### src/rtl/load_store_seq.sv
// load_store_seq: sequences stage-3 loads and stores onto the shared data-memory port.
// It also formats load results and flags misaligned accesses and memory timeouts.
module load_store_seq #(
    parameter int unsigned TIMEOUT = 255
) (
    input  logic        clk,
    input  logic        rst_n,
    input  logic        op_valid,
    input  logic [2:0]  op_ld_sel,
    input  logic        op_is_store,
    input  logic [1:0]  op_st_size,
    input  logic [31:0] op_addr,
    input  logic [31:0] op_wdata,
    output logic        stall,
    output logic        ld_valid,
    output logic [31:0] ld_data,
    output logic        fault,
    output logic [1:0]  fault_cause,
    output logic        mem_req,
    output logic        mem_we,
    output logic [31:0] mem_addr,
    output logic [3:0]  mem_be,
    output logic [31:0] mem_wdata,
    input  logic        mem_gnt,
    input  logic        mem_rvalid,
    input  logic [31:0] mem_rdata
);
    typedef enum logic [2:0] {IDLE, REQ, WAIT, RESP, FAULT} state_t;

    localparam logic [7:0] CNT_LAST = 8'(TIMEOUT - 1);

    state_t      state;
    logic [7:0]  tmo_cnt;
    logic        is_store_q;
    logic [2:0]  ld_sel_q;
    logic [1:0]  lane_q;
    logic        mem_req_q;
    logic        ld_valid_q;
    logic        fault_q;

    logic        mem_op;
    logic        misaligned;
    logic        tmo_hit;
    logic [3:0]  st_be;
    logic [31:0] st_wdata;
    logic [7:0]  rd_byte;
    logic [15:0] rd_half;
    logic [31:0] ld_fmt;

    assign mem_op  = op_valid & (op_is_store | (op_ld_sel != 3'b111));
    assign tmo_hit = (tmo_cnt == CNT_LAST);

    always_comb begin
        misaligned = 1'b0;
        if (op_is_store) begin
            case (op_st_size)
                2'b00:   misaligned = 1'b0;
                2'b01:   misaligned = op_addr[0];
                default: misaligned = |op_addr[1:0];
            endcase
        end else begin
            case (op_ld_sel)
                3'b000, 3'b011: misaligned = 1'b0;
                3'b001, 3'b100: misaligned = op_addr[0];
                default:        misaligned = |op_addr[1:0];
            endcase
        end
    end

    always_comb begin
        st_be    = 4'b1111;
        st_wdata = op_wdata;
        case (op_st_size)
            2'b00: begin
                st_be    = 4'b0001 << op_addr[1:0];
                st_wdata = {4{op_wdata[7:0]}};
            end
            2'b01: begin
                st_be    = op_addr[1] ? 4'b1100 : 4'b0011;
                st_wdata = {2{op_wdata[15:0]}};
            end
            default: begin
                st_be    = 4'b1111;
                st_wdata = op_wdata;
            end
        endcase
    end

    always_comb begin
        rd_byte = mem_rdata[7:0];
        case (lane_q)
            2'd0:    rd_byte = mem_rdata[7:0];
            2'd1:    rd_byte = mem_rdata[15:8];
            2'd2:    rd_byte = mem_rdata[23:16];
            default: rd_byte = mem_rdata[31:24];
        endcase
        rd_half = lane_q[1] ? mem_rdata[31:16] : mem_rdata[15:0];
        case (ld_sel_q)
            3'b000:  ld_fmt = {{24{rd_byte[7]}}, rd_byte};
            3'b001:  ld_fmt = {{16{rd_half[15]}}, rd_half};
            3'b011:  ld_fmt = {24'b0, rd_byte};
            3'b100:  ld_fmt = {16'b0, rd_half};
            default: ld_fmt = mem_rdata;
        endcase
    end

    always_ff @(posedge clk) begin
        if (!rst_n) begin
            state       <= IDLE;
            tmo_cnt     <= '0;
            is_store_q  <= 1'b0;
            ld_sel_q    <= 3'b111;
            lane_q      <= '0;
            mem_req_q   <= 1'b0;
            ld_valid_q  <= 1'b0;
            fault_q     <= 1'b0;
            ld_data     <= '0;
            fault_cause <= '0;
            mem_we      <= 1'b0;
            mem_addr    <= '0;
            mem_be      <= '0;
            mem_wdata   <= '0;
        end else begin
            ld_valid_q <= 1'b0;
            fault_q    <= 1'b0;
            unique case (state)
                IDLE: begin
                    if (mem_op) begin
                        tmo_cnt    <= '0;
                        is_store_q <= op_is_store;
                        ld_sel_q   <= op_ld_sel;
                        lane_q     <= op_addr[1:0];
                        mem_we     <= op_is_store;
                        mem_addr   <= {op_addr[31:2], 2'b00};
                        mem_be     <= op_is_store ? st_be : 4'b0000;
                        mem_wdata  <= st_wdata;
                        if (misaligned) begin
                            state       <= FAULT;
                            fault_q     <= 1'b1;
                            fault_cause <= 2'b01;
                        end else begin
                            state     <= REQ;
                            mem_req_q <= 1'b1;
                        end
                    end
                end
                // A store grant completes the access, so it beats a same-cycle timeout;
                // a load grant only moves to WAIT and loses to it.
                REQ: begin
                    tmo_cnt <= tmo_cnt + 8'd1;
                    if (mem_gnt && is_store_q) begin
                        state     <= RESP;
                        mem_req_q <= 1'b0;
                    end else if (tmo_hit) begin
                        state       <= FAULT;
                        mem_req_q   <= 1'b0;
                        fault_q     <= 1'b1;
                        fault_cause <= 2'b10;
                    end else if (mem_gnt) begin
                        state     <= WAIT;
                        mem_req_q <= 1'b0;
                    end
                end
                WAIT: begin
                    tmo_cnt <= tmo_cnt + 8'd1;
                    if (mem_rvalid) begin
                        state      <= RESP;
                        ld_data    <= ld_fmt;
                        ld_valid_q <= 1'b1;
                    end else if (tmo_hit) begin
                        state       <= FAULT;
                        fault_q     <= 1'b1;
                        fault_cause <= 2'b10;
                    end
                end
                RESP:    state <= IDLE;
                FAULT:   state <= IDLE;
                default: state <= IDLE;
            endcase
        end
    end

    // Handshake outputs are forced low for as long as reset is held.
    assign mem_req  = mem_req_q & rst_n;
    assign ld_valid = ld_valid_q & rst_n;
    assign fault    = fault_q & rst_n;
    assign stall    = rst_n & (((state == IDLE) & mem_op) | (state == REQ) | (state == WAIT));

endmodule

### config.mk
export PLATFORM = asap7
export DESIGN_NAME = load_store_seq
export DESIGN_NICKNAME = d
export VERILOG_FILES = /design/src/rtl/load_store_seq.sv
export SDC_FILE = /design/constraint.sdc
export NUM_CORES = 1
export LEC_CHECK = 0
export ABC_AREA = 1
export BUFFER_PORTS_ARGS = -buffer_cell BUFx2_ASAP7_75t_R
export CAP_MARGIN = 20
export CORE_ASPECT_RATIO = 2
export CORE_MARGIN = 1
export CORE_UTILIZATION = 48
export CORNER = BC
export CTS_CLUSTER_SIZE = 24
export DETAILED_ROUTE_END_ITERATION = 8
export HOLD_SLACK_MARGIN = 3.0
export PLACE_DENSITY = 0.77
export SLEW_MARGIN = 25
export SYNTH_ARGS = -nofsm -noshare
export SYNTH_HDL_FRONTEND = slang
export SYNTH_SLANG_ARGS = --single-unit
### constraint.sdc
# times in ps, capacitances in fF
create_clock -name clk -period 210 [get_ports clk]
set_clock_uncertainty 20 [all_clocks]
set_input_delay 31.5 -clock clk [delete_from_list [all_inputs] [get_ports clk]]
set_output_delay 31.5 -clock clk [all_outputs]
set_load 0.5 [all_outputs]
### asap7_excerpts/config.mk
# Excerpt of asap7/config.mk
# The design's config.mk overrides what is set with ?=.
export DONT_USE_CELLS          = *x1p*_ASAP7* *xp*_ASAP7*
export DONT_USE_CELLS          += SDF* ICG*
export IO_PLACER_H             ?= M4
export IO_PLACER_V             ?= M5
export MIN_ROUTING_LAYER       ?= M2
export MIN_CLK_ROUTING_LAYER   ?= M4
export MAX_ROUTING_LAYER       ?= M7
### asap7_excerpts/tech.lef
# Excerpt of asap7/lef/asap7_tech_1x_201209.lef
LAYER M1
  TYPE ROUTING ;
  DIRECTION VERTICAL ;
  PITCH 0.036 ;
  WIDTH 0.018 ;
END M1
LAYER M2
  TYPE ROUTING ;
  DIRECTION HORIZONTAL ;
  WIDTH 0.018 ;
  PITCH 0.045 0.036 ;
END M2
LAYER M3
  TYPE ROUTING ;
  DIRECTION VERTICAL ;
  PITCH 0.036 ;
  WIDTH 0.018 ;
END M3
LAYER M4
  TYPE ROUTING ;
  DIRECTION HORIZONTAL ;
  PITCH 0.048 ;
  WIDTH 0.024 ;
END M4
LAYER M5
  TYPE ROUTING ;
  DIRECTION VERTICAL ;
  PITCH 0.048 ;
  WIDTH 0.024 ;
END M5
LAYER M6
  TYPE ROUTING ;
  DIRECTION HORIZONTAL ;
  PITCH 0.064 ;
  WIDTH 0.032 ;
END M6
LAYER M7
  TYPE ROUTING ;
  DIRECTION VERTICAL ;
  PITCH 0.064 ;
  WIDTH 0.032 ;
  TYPE ROUTING ;
  DIRECTION VERTICAL ;
END M7
# Excerpt of asap7/lef/asap7sc7p5t_28_R_1x_220121a.lef
SITE asap7sc7p5t
  CLASS CORE ;
  SIZE 0.054 BY 0.270 ;
END asap7sc7p5t
### asap7_excerpts/setRC.tcl
# Excerpt of asap7/setRC.tcl
# Resistance in kohm and capacitance in fF, per um of wire. Final timing uses extracted values instead.
set_layer_rc -layer M2 -resistance 4.62311E-02 -capacitance 1.84542E-01
set_layer_rc -layer M3 -resistance 3.63251E-02 -capacitance 1.53955E-01
set_layer_rc -layer M4 -resistance 2.03083E-02 -capacitance 1.89434E-01
set_layer_rc -layer M5 -resistance 1.93005E-02 -capacitance 1.71593E-01
set_layer_rc -layer M6 -resistance 1.18619E-02 -capacitance 1.76146E-01
set_layer_rc -layer M7 -resistance 1.25311E-02 -capacitance 1.47030E-01
set_wire_rc -signal -resistance 3.23151E-02 -capacitance 1.73323E-01
set_wire_rc -clock -resistance 5.13971E-02 -capacitance 1.44549E-01
### asap7_excerpts/cells.lib
/* An excerpt, not the whole library; the values are those that the flow read. Cells: for some kinds
   of gate, the type with the most total area after synthesis (run 1). It also covers part of the
   worst setup path after synthesis (run 1). Delay tables are given for some arcs of that path.
   Further tables are examples, with their first few index points only. All files have the units and
   conditions of the first. Other cells, attributes and tables are omitted. */
/* asap7/lib/NLDM/asap7sc7p5t_AO_RVT_FF_nldm_211120.lib.gz */
library (asap7sc7p5t_AO_RVT_FF_nldm_211120) {
  delay_model : table_lookup;
  capacitive_load_unit (1,ff);
  leakage_power_unit : "1pW";
  time_unit : "1ps";
  voltage_unit : "1V";
  input_threshold_pct_fall : 50;
  input_threshold_pct_rise : 50;
  nom_temperature : 0;
  nom_voltage : 0.77;
  output_threshold_pct_fall : 50;
  output_threshold_pct_rise : 50;
  slew_lower_threshold_pct_fall : 10;
  slew_lower_threshold_pct_rise : 10;
  slew_upper_threshold_pct_fall : 90;
  slew_upper_threshold_pct_rise : 90;
  operating_conditions (PVT_0P77V_0C) {
    process : 1;
    temperature : 0;
    voltage : 0.77;
  }
  cell (AO21x1_ASAP7_75t_R) {
    area : 0.08748;
    leakage_power () {
      value : 82.0151;
    }
    pin (Y) {
      direction : output;
      function : "(A1 * A2) + (B)";
      max_capacitance : 46.08;
    }
    pin (A1) {
      direction : input;
      capacitance : 0.620008;
    }
    pin (A2) {
      direction : input;
      capacitance : 0.634173;
    }
    pin (B) {
      direction : input;
      capacitance : 0.634463;
    }
  }
}
/* asap7/lib/NLDM/asap7sc7p5t_INVBUF_RVT_FF_nldm_220122.lib.gz */
library (asap7sc7p5t_INVBUF_RVT_FF_nldm_211120) {
  lu_table_template (delay_template_7x7_x1) {
    variable_1 : input_net_transition;
    variable_2 : total_output_net_capacitance;
  }
  cell (INVx2_ASAP7_75t_R) {
    area : 0.05832;
    pin (Y) {
      direction : output;
      function : "!A";
      max_capacitance : 92.16;
      timing () {
        related_pin : "A";
        timing_sense : negative_unate;
        timing_type : combinational;
        cell_rise (delay_template_7x7_x1) {
          index_1 ("5, 10, 20, 40, 80, 160, 320");
          index_2 ("1.44, 2.88, 5.76, 11.52, 23.04, 46.08, 92.16");
          values ( \
            "4.89116, 6.83512, 10.7036, 18.2808, 33.4802, 63.7118, 124.294", \
            "6.27745, 8.52927, 12.3304, 19.9639, 35.1223, 65.3697, 125.889", \
            "8.25895, 11.2629, 15.8389, 23.4689, 38.5453, 68.7406, 129.233", \
            "10.978, 14.9511, 21.1601, 30.3434, 45.7047, 75.9444, 136.188", \
            "14.7425, 20.1642, 28.4331, 40.8575, 59.4439, 89.9515, 150.031", \
            "20.3441, 27.3995, 38.5863, 55.3843, 80.322, 117.479, 178.268", \
            "28.7247, 38.2065, 52.6754, 75.2637, 109.333, 159.068, 234.122" \
          );
        }
      }
    }
    pin (A) {
      direction : input;
      capacitance : 1.32045;
    }
  }
}
/* asap7/lib/NLDM/asap7sc7p5t_OA_RVT_FF_nldm_211120.lib.gz */
library (asap7sc7p5t_OA_RVT_FF_nldm_211120) {
  cell (OA21x2_ASAP7_75t_R) {
    area : 0.10206;
    leakage_power () {
      value : 118.393;
    }
    pin (Y) {
      direction : output;
      function : "(A1 * B) + (A2 * B)";
      max_capacitance : 92.16;
    }
    pin (A1) {
      direction : input;
      capacitance : 0.618357;
    }
    pin (A2) {
      direction : input;
      capacitance : 0.64849;
    }
    pin (B) {
      direction : input;
      capacitance : 0.636321;
    }
  }
}
/* asap7/lib/NLDM/asap7sc7p5t_SEQ_RVT_FF_nldm_220123.lib */
library (asap7sc7p5t_SEQ_RVT_FF_nldm_220123) {
  lu_table_template (delay_template_7x7) {
    variable_1 : input_net_transition;
    variable_2 : total_output_net_capacitance;
  }
  power_lut_template (passive_power_template_7x1) {
    variable_1 : input_transition_time;
  }
  cell (DFFHQNx1_ASAP7_75t_R) {
    area : 0.2916;
    leakage_power () {
      value : 150.698;
    }
    pin (QN) {
      direction : output;
      function : "IQN";
      max_capacitance : 46.08;
      timing () {
        related_pin : "CLK";
        timing_sense : non_unate;
        timing_type : rising_edge;
        cell_fall (delay_template_7x7) {
          index_1 ("5, 10, 20, 40, 80, 160, 320");
          index_2 ("0.72, 1.44, 2.88, 5.76, 11.52, 23.04, 46.08");
          values ( \
            "32.221, 35.789, 41.5655, 50.4255, 65.2031, 92.4605, 145.878", \
            "33.746, 37.3171, 43.095, 51.954, 66.7169, 93.9906, 147.409", \
            "36.461, 40.0331, 45.8049, 54.6668, 69.46, 96.7046, 150.123", \
            "40.3932, 43.9543, 49.7248, 58.5865, 73.3693, 100.627, 154.045", \
            "45.564, 49.1282, 54.8955, 63.7651, 78.5317, 105.809, 159.231", \
            "52.3004, 55.8437, 61.6145, 70.4879, 85.2735, 112.537, 165.966", \
            "60.604, 64.1543, 69.9242, 78.7897, 93.5819, 120.861, 174.31" \
          );
        }
      }
    }
    pin (CLK) {
      direction : input;
      capacitance : 0.52201;
      internal_power () {
        when : "(!D * !QN)";
        fall_power (passive_power_template_7x1) {
          index_1 ("5, 10, 20");
          values ( \
            "0.729938, 0.724046, 0.718802" \
          );
        }
      }
    }
    pin (D) {
      direction : input;
      capacitance : 0.62135;
    }
    ff (IQN,IQNN) {
      clocked_on : "CLK";
      next_state : "!D";
    }
  }
}
---- The excerpt's cells in the synthesized netlist (run 1) ----
instances and area
  library cell                   number  area (sq um)
  DFFHQNx1                       120     34.992
  OA21x2                         118     12.043
  AO21x1                         82      7.173
  INVx2                          3       0.175
  types not in the excerpt (29)  475     39.687
  total                          798     94.070

---- Slew, load and delay along the worst setup path after synthesis (run 1) ----
OpenSTA, ideal clock, no wires.
launch
  path type ............................... register to register
  clock arrival at the launching flip-flop .. 0.0 ps
arcs
  library cell  pins       edge in and out  input slew (ps)  load (fF)  arc delay (ps)
  DFFHQNx1      CLK -> QN  rise -> fall     0.0              2.89       40.1
  AND3x4        C -> Y     fall -> fall     24.8             5.91       29.4
  INVx2         A -> Y     fall -> rise     12.7             3.88       10.6
  NOR2x2        A -> Y     rise -> fall     14.3             7.15       16.7
  INVx3         A -> Y     fall -> rise     23.4             4.64       12.3
  BUFx3         A -> Y     rise -> rise     15.1             6.30       19.5
  BUFx2         A -> Y     rise -> rise     15.8             6.18       22.9
  OA21x2        A1 -> Y    rise -> rise     21.3             0.62       18.9
end of the path
  arrival time ............................ 170.6 ps
  required time ........................... 174.9 ps
  slack ................................... 4.4 ps

==> results.md, run 1 <==
- Clock Latency Late Sink: 64 ps
- Worst EP arrival: 197 ps
- Routed wl M4: 404 um
- Root buffer cell: BUFx4
- Chip Height: 21.8 um
- Setup violations, final: 91
- Aggregate global-route resource usage: 12.8%
- Crit path max-delay family: simple AND/OR/NAND/NOR gates
- Grt ovf: 0
- Clock-pin slew on the worst setup and hold paths: 11 ps
- Critical Setup Path Class: reg2out
- Worst VDD drop: 10,200 uV
- TNS Setup: -1164 ps
- Routed Wire Length: 3.35 mm
- Synth Register Bits: 120
- Data required time of the worst path: 159 ps
- Initial core utilization: 48.6%
- Diode count: 0
- IO Port Bufs: 211
- Vias: 10,200
- Global routing usage on M4: 3.86%
- Die Width: 11.9 um
- Detailed router's first-iteration violation count: 140
- Sequential fraction of the synthesis area: 37.2%
- Hold Crit Class: in2reg
- Drt wl/cell: 2.14 um
- Detail Route Antenna Nets: 0
- Worst-path cell chain: BUFx3, AND3x4, NOR2x2, NAND2x2, AND2x2, BUFx3
- Most common cell after layout, fill and taps aside: BUFx2
- Top Usage Layer GRT: M3
- Mapped Cells: 798
- Relative slew slack: 74.0%
- Max incr delay on CP: 43 ps
- Crit-path slowest cell: DFFHQNx1
- Post-route minimum period: 249 ps
- Achievable frequency: 4.02 GHz
- Status: finished with violations
- GP Congestion: 0.565
- Startpoint types: flip-flop
- Final nets: 1,512
- Slew of the pin with the lowest slew margin: 83.2 ps
- Fraction of layout cells with a size suffix above 1: 58.8%
- Clk buf depth: 2
- Hold Violations, Final: 0
- Post-Place Cell Area: 115 um2
- Final slew viol count: 0
- Fill count: 709
- Syn Area/Cell: 0.118 um2
- Crit path buf inv count: 2
- Worst setup margin: -39.0 ps
- Crit path max fanout: 3
- Via density: 6.52
- Syn Std Cell Area: 94.1 um2
- Largest net degree at the start of global routing: 61
- M2 Use GR: 26.1%
- Vias in the first global route: 8,842
- First-pass GRT wire length: 4.26 mm
- I/O pin cnt: 214
- P&R area growth vs syn: 62.4%
- Design Area, Final: 153 um2
- Die Footprint: 259 um2
- M3 Resource Use GR: 27.4%
- Core Footprint: 194 um2
- Warning count from the yosys run: 1
- M3 wire length: 1.72 mm
- Row cnt: 73
- Yosys cell types: 33
- Pleak: 99.6 nW
- DRT M2 WL: 1.01 mm
- DRC viols: 0
- CP most frequent cell: BUFx3
- CTS Buf Count: 17
- Commonest non-fill, non-tap cells in the layout: 546 x BUFx2, 142 x INVx1, 120 x DFFHQNx1
- Worst Setup End Kind: primary output
- Placed wire-length estimate: 1.71 mm
- First-pass iteration count of the detailed router: 4
- RSZ-0062 raised after global routing: yes
- Power per cell area: 22,400 nW/um2
- # clock sinks: 120
- Max H-tree Level: 4
- Clock tree from TritonCTS: built
- Max-Cap Viols: 0
- Period utilisation layout: 119%
- Failing checks: negative setup slack
==> metrics by stage <==
| stage | util (%) | hold WS (ps) | instances | power (W) | worst slack [ps] |
|---|---|---|---|---|---|
| after floorplan | - | 11.5 | 799 | 0.00171 | 4.39 |
| after global placement | 59.4 | 20.5 | 1153 | 0.00197 | -4.95 |
| after detailed placement | 59.4 | 20.7 | 1153 | 0.00198 | -7.56 |
| after CTS | 71.9 | -16.5 | 1432 | 0.00318 | -35.2 |
| after global routing | 78.9 | 3.57 | 1564 | 0.00349 | -46.1 |
| final | 78.9 | 4.44 | 1564 | 0.00342 | -39.0 |
==> repair_timing <==
| item | 4_1_cts | 5_1_grt |
|---|---|---|
| hold buffers | 239 | 111 |
| pin swaps | 5 | 47 |
| gates cloned | 0 | 8 |
| endpoints found under the hold margin | 117 | 72 |
| setup buffers | 8 | 22 |
| setup endpoints to repair | 2 | 78 |
| gates resized for setup | 9 | 62 |
==> tightest hold or removal path, cell delays in order <==
cell and delay, ps:
BUFx2 11, BUFx2 13, BUFx2 15, AOI21x1 7, BUFx2 13, AOI21x1 7
==> routing by layer <==
layer  vias to the layer above  part of all wire [%]
M1                        3806                     -
M2                        5256                    30
M3                         919                    51
M4                         207                    12
M5                           2                   6.2
M6                           2                     0
M7                           -                  0.15
==> cell families after synthesis <==
| logic type | after synthesis | share of synthesized area, % |
|---|---|---|
| AND/OR/NAND/NOR | 175 | 17.1 |
| AO/OA/AOI/OAI | 303 | 34.1 |
| other | 1 | 0.0465 |
| buffers and inverters | 196 | 11.1 |
| XOR/XNOR | 3 | 0.511 |
| flip-flops | 120 | 37.2 |
==> power breakdown <==
group | total, W | leakage, nW | switching (W) | internal [W]
Sequential | 0.00108 | 19.4 | 0.0000533 | 0.00103
Combinational | 0.00124 | 74.9 | 0.000561 | 0.000678
Clock | 0.00109 | 5.31 | 0.000421 | 0.000674
Total | 0.00342 | 99.6 | 0.00103 | 0.00238
==> Yosys cell counts <==
cell / n / area (um2)
AOI211x1: 8 / 1.40
OR2x2: 1 / 0.0875
XOR2x2: 3 / 0.481
OAI21x1: 14 / 1.63
AOI221x1: 1 / 0.204
OR3x1: 7 / 0.612
INVx2: 3 / 0.175
AOI22x1: 11 / 1.60
BUFx6f: 3 / 0.437
AO22x1: 1 / 0.131
AND2x4: 2 / 0.292
BUFx2: 37 / 2.70
OA21x2: 118 / 12.0
NAND2x2: 3 / 0.437
AND4x1: 1 / 0.102
OA211x2: 2 / 0.233
AND3x1: 37 / 3.24
AO21x1: 82 / 7.17
NAND3x1: 1 / 0.160
INVx1: 143 / 6.25
AND3x4: 2 / 0.408
BUFx3: 7 / 0.612
AO32x1: 4 / 0.467
NAND2x1: 72 / 6.30
AOI21x1: 61 / 7.12
OR4x1: 1 / 0.102
TIELOx1: 1 / 0.0437
DFFHQNx1: 120 / 35.0
AO21x2: 1 / 0.102
NOR2x1: 27 / 2.36
NOR2x2: 2 / 0.292
INVx3: 3 / 0.219
AND2x2: 19 / 1.66
==> sequential cells by signal (all words and copies together), names as in the netlist <==
name	flops
mem_wdata	32
state	3
lane_q	2
is_store_q	1
mem_addr	30
ld_data	32
mem_be	4
ld_valid_q	1
fault_q	1
tmo_cnt	8
mem_req_q	1
ld_sel_q	3
fault_cause	2
==> final timing paths <==
| check | slack (ps) | end | cells after the start | from |
|---|---|---|---|---|
| setup / recovery | -39 | stall | 6 | state[2] |
| hold / removal | 4 | ld_data[31] | 6 | mem_rdata[31] |
| setup reg to reg | -24 | mem_addr[9] | 10 | state[0] |
| hold reg to reg | 21 | mem_wdata[24] | 1 | mem_wdata[24] |
==> area by class of cell <==
type	count	area [um2]	area share, %
Clock inverter	12	1.01	0.658
Multi-Input combinational cell	481	49.2	32.2
Inverter	149	6.74	4.41
Tap cell	146	4.26	2.79
Tie cell	2	0.0875	0.0573
Timing Repair Buffer	633	51.7	33.9
Timing Repair inverter	1	0.0875	0.0573
Sequential cell	120	35.0	22.9
Clock buffer	20	4.68	3.06
No activity file was read; power rests on OpenSTA's default activity.
==> inputs of run 2 (changes only) <==
--- a/constraint.sdc
+++ b/constraint.sdc
@@ -4,3 +4,3 @@
 set_input_delay 31.5 -clock clk [delete_from_list [all_inputs] [get_ports clk]]
 set_output_delay 31.5 -clock clk [all_outputs]
-set_load 0.5 [all_outputs]
+set_load 10 [all_outputs]
==> run 2 against run 1 <==
The flow still finishes with violations (negative setup slack). Non-clock buffer count decreased by 16. Core utilization decreased by 1.4 points. Maximum frequency decreased by 1.2%. Sequential power about the same. First-iteration DRC count increased by 7.1%. Sequential share of layout area increased by 0.41 points. Hold slack improved by 0.67 ps. Global-route usage increased by 0.15 points. Cell count decreased by 1.1%. Die area unchanged. Critical endpoint unchanged. Largest cell class is now multi-input gates. Largest power group unchanged.
==> results.md, run 2 (synthesis gave the netlist of run 1 again) <==
- Root buffer cell: BUFx4
- Largest net degree at the start of global routing: 61 (unchanged)
- Reg power frac: 28.1% (-3.6 points)
- Clock Latency Late Sink: 62 ps (-2 ps)
- I/O pin cnt: 214 (unchanged)
- Worst VDD drop: 12,000 uV (+18%)
- Switch Pwr: 0.00133 W (+28%)
- Detail Route Antenna Nets: 0 (unchanged)
- Clk buf depth: 2 (unchanged)
- Most common cell after layout, fill and taps aside: BUFx2
- RSZ-0062 raised after global routing: yes
- Worst EP arrival: 201 ps (+3 ps)
- Worst setup margin: -42.1 ps (-3.12 ps)
- Pleak: 96.3 nW (-3.3%)
- Worst-path cell chain: BUFx3, AND3x4, NOR2x2, NAND2x2, AND2x4, BUFx12f
- GP Congestion: 0.562 (-0.58%)
- Power per cell area: 25,600 nW/um2 (+14%)
- Clock tree from TritonCTS: built
- Top flop regs: ld_data x32, mem_wdata x32, mem_addr x30
- Vias: 10,100 (-1.4%)
- Max-Cap Viols: 0 (unchanged)
- Die Width: 11.9 um (unchanged)
- TNS Setup: -46.9 ps (+1117 ps)
- Drt wl/cell: 2.13 um (-0.56%)
- Fraction of layout cells with a size suffix above 1: 58.3% (-0.50 points)
- Sw frac: 34.5% (+4.3 points)
- Vias in the first global route: 8,925 (+0.94%)
- Crit path max fanout: 4 (+1)
- Critical Setup Path Class: reg2out
- Hold Crit Class: in2reg
- Grt ovf: 0 (unchanged)
- Initial core utilization: 48.6% (unchanged)
- Crit path max-delay family: simple AND/OR/NAND/NOR gates
- Hold Violations, Final: 0 (unchanged)
- Commonest non-fill, non-tap cells in the layout: 555 x BUFx2, 142 x INVx1, 120 x DFFHQNx1
- Slew of the pin with the lowest slew margin: 82.2 ps (-1.04 ps)
- Clock-pin slew on the worst setup and hold paths: 11 ps (about the same)
- Data required time of the worst path: 159 ps (about the same)
- # clock sinks: 120 (unchanged)
- Relative slew slack: 74.3% (+0.33 points)
- Diode count: 0 (unchanged)
- Clock share of power: 33.8% (+1.7 points)
- Post-placement setup slack: 1.85 ps (+9.41 ps)
- Core Footprint: 194 um2 (unchanged)
- Final slew viol count: 0 (unchanged)
- Max H-tree Level: 4 (unchanged)
- Row cnt: 73 (unchanged)
- Failing checks: negative setup slack
- Max incr delay on CP: 46 ps (+4 ps)
- Final nets: 1,495 (-1.1%)
- First-pass GRT wire length: 4.30 mm (+0.89%)
- First-pass iteration count of the detailed router: 4 (unchanged)
- Via density: 6.50 (-0.29%)
- Period utilisation layout: 120% (+1.5 points)
- Routed Wire Length: 3.29 mm (-1.6%)
- IO Port Bufs: 211 (unchanged)
- Crit path buf inv count: 2 (unchanged)
- P&R area growth vs syn: 59.6%
- DRC viols: 0 (unchanged)
- Placed wire-length estimate: 1.76 mm (+3.0%)
- CTS Buf Count: 17 (unchanged)
- Crit-path slowest cell: DFFHQNx1
- Detailed router's first-iteration violation count: 150 (+7.1%)
- Startpoint types: flip-flop
- Achievable frequency: 3.97 GHz (-1.2%)
- Logic pwr share: 38.0% (+1.7 points)
- Die Footprint: 259 um2 (unchanged)
- Status: finished with violations
- Setup violations, final: 5 (-95%)
- Cell Int Power: 0.00251 W (+5.6%)
- Aggregate global-route resource usage: 12.9% (+0.15 points)
- Worst Setup End Kind: primary output
- Post-route minimum period: 252 ps (+3.12 ps)
- Chip Height: 21.8 um (unchanged)
-- run 2: cell count changes in the layout (fill, tap and decap cells not counted), sizes merged --
cell  delta
BUF     -10
INV      -7
-- run 2: path summary, 6_finish.rpt --
check / depth (start not counted) / slack (ps) / startpoint / end
worst max-delay path: 6 / -42 / state[2] / stall
worst min-delay path: 5 / 5 / op_addr[0] / mem_be[2]
worst min register to register: 1 / 21 / mem_wdata[25] / mem_wdata[25]
worst max register to register: 9 / -2 / state[2] / mem_wdata[10]
-- run 2: worst reg2reg max path, delay by kind of cell, from the launching register on --
kind / cells / stage delay, ps
simple gates: 2 / 35
buf+inv: 5 / 64
compound gates: 2 / 38
flops: 1 / 46
-- run 2: per-layer routing --
layer	up-vias	share of wire (%)	global-route usage (%)	wire (um)
M1	3772	-	-	-
M2	5195	29	26.4	968
M3	896	53	27.8	1740
M4	189	12	3.62	390
M5	0	5.7	4.99	189
M6	0	0	0	0
M7	-	0	0	0
-- run 2: area by class of cell --
class | count | area (um2)
tie cells | 2 | 0.0875
clock buffers | 26 | 6.25
well taps | 146 | 4.26
repair buffers | 617 | 48.0
fillers | 727 | 43.6
flip-flops and latches | 120 | 35.0
multi-input cells | 481 | 49.2
inverters | 149 | 6.69
clock inverters | 6 | 0.627
-- run 2: what timing repair did --
| action | CTS | global route |
|---|---|---|
| hold buffers | 241 | 104 |
| pin swaps | 3 | 11 |
| endpoints found under the hold margin | 112 | 68 |
| setup buffers | 5 | 9 |
| resized for setup | 7 | 22 |
| gates cloned | 0 | 2 |
| setup endpoints to repair | 1 | 53 |
-- run 2: metrics by stage --
stage | power, W | cell area (um2) | hold WS (ps) | utilization [%] | cells
floorplan | 0.00202 | 94.1 | 11.5 | - | 799
detailed placement | 0.00230 | 115 | 20.1 | 59.5 | 1157
CTS | 0.00370 | 140 | -16.6 | 72.5 | 1435
global route | 0.00391 | 150 | 1.33 | 77.5 | 1547
finish | 0.00384 | 150 | 5.12 | 77.5 | 1547
global placement | 0.00229 | 115 | 20.4 | 59.5 | 1157
-- run 2: power by group through the flow --
stage / clock [W] / sequential [W] / combinational, W
after floorplan: 0 / 0.00110 / 0.000926
after global placement: 0 / 0.00110 / 0.00119
after detailed placement: 0 / 0.00110 / 0.00120
after CTS: 0.00130 / 0.00108 / 0.00132
after global routing: 0.00133 / 0.00108 / 0.00149
final: 0.00130 / 0.00108 / 0.00146
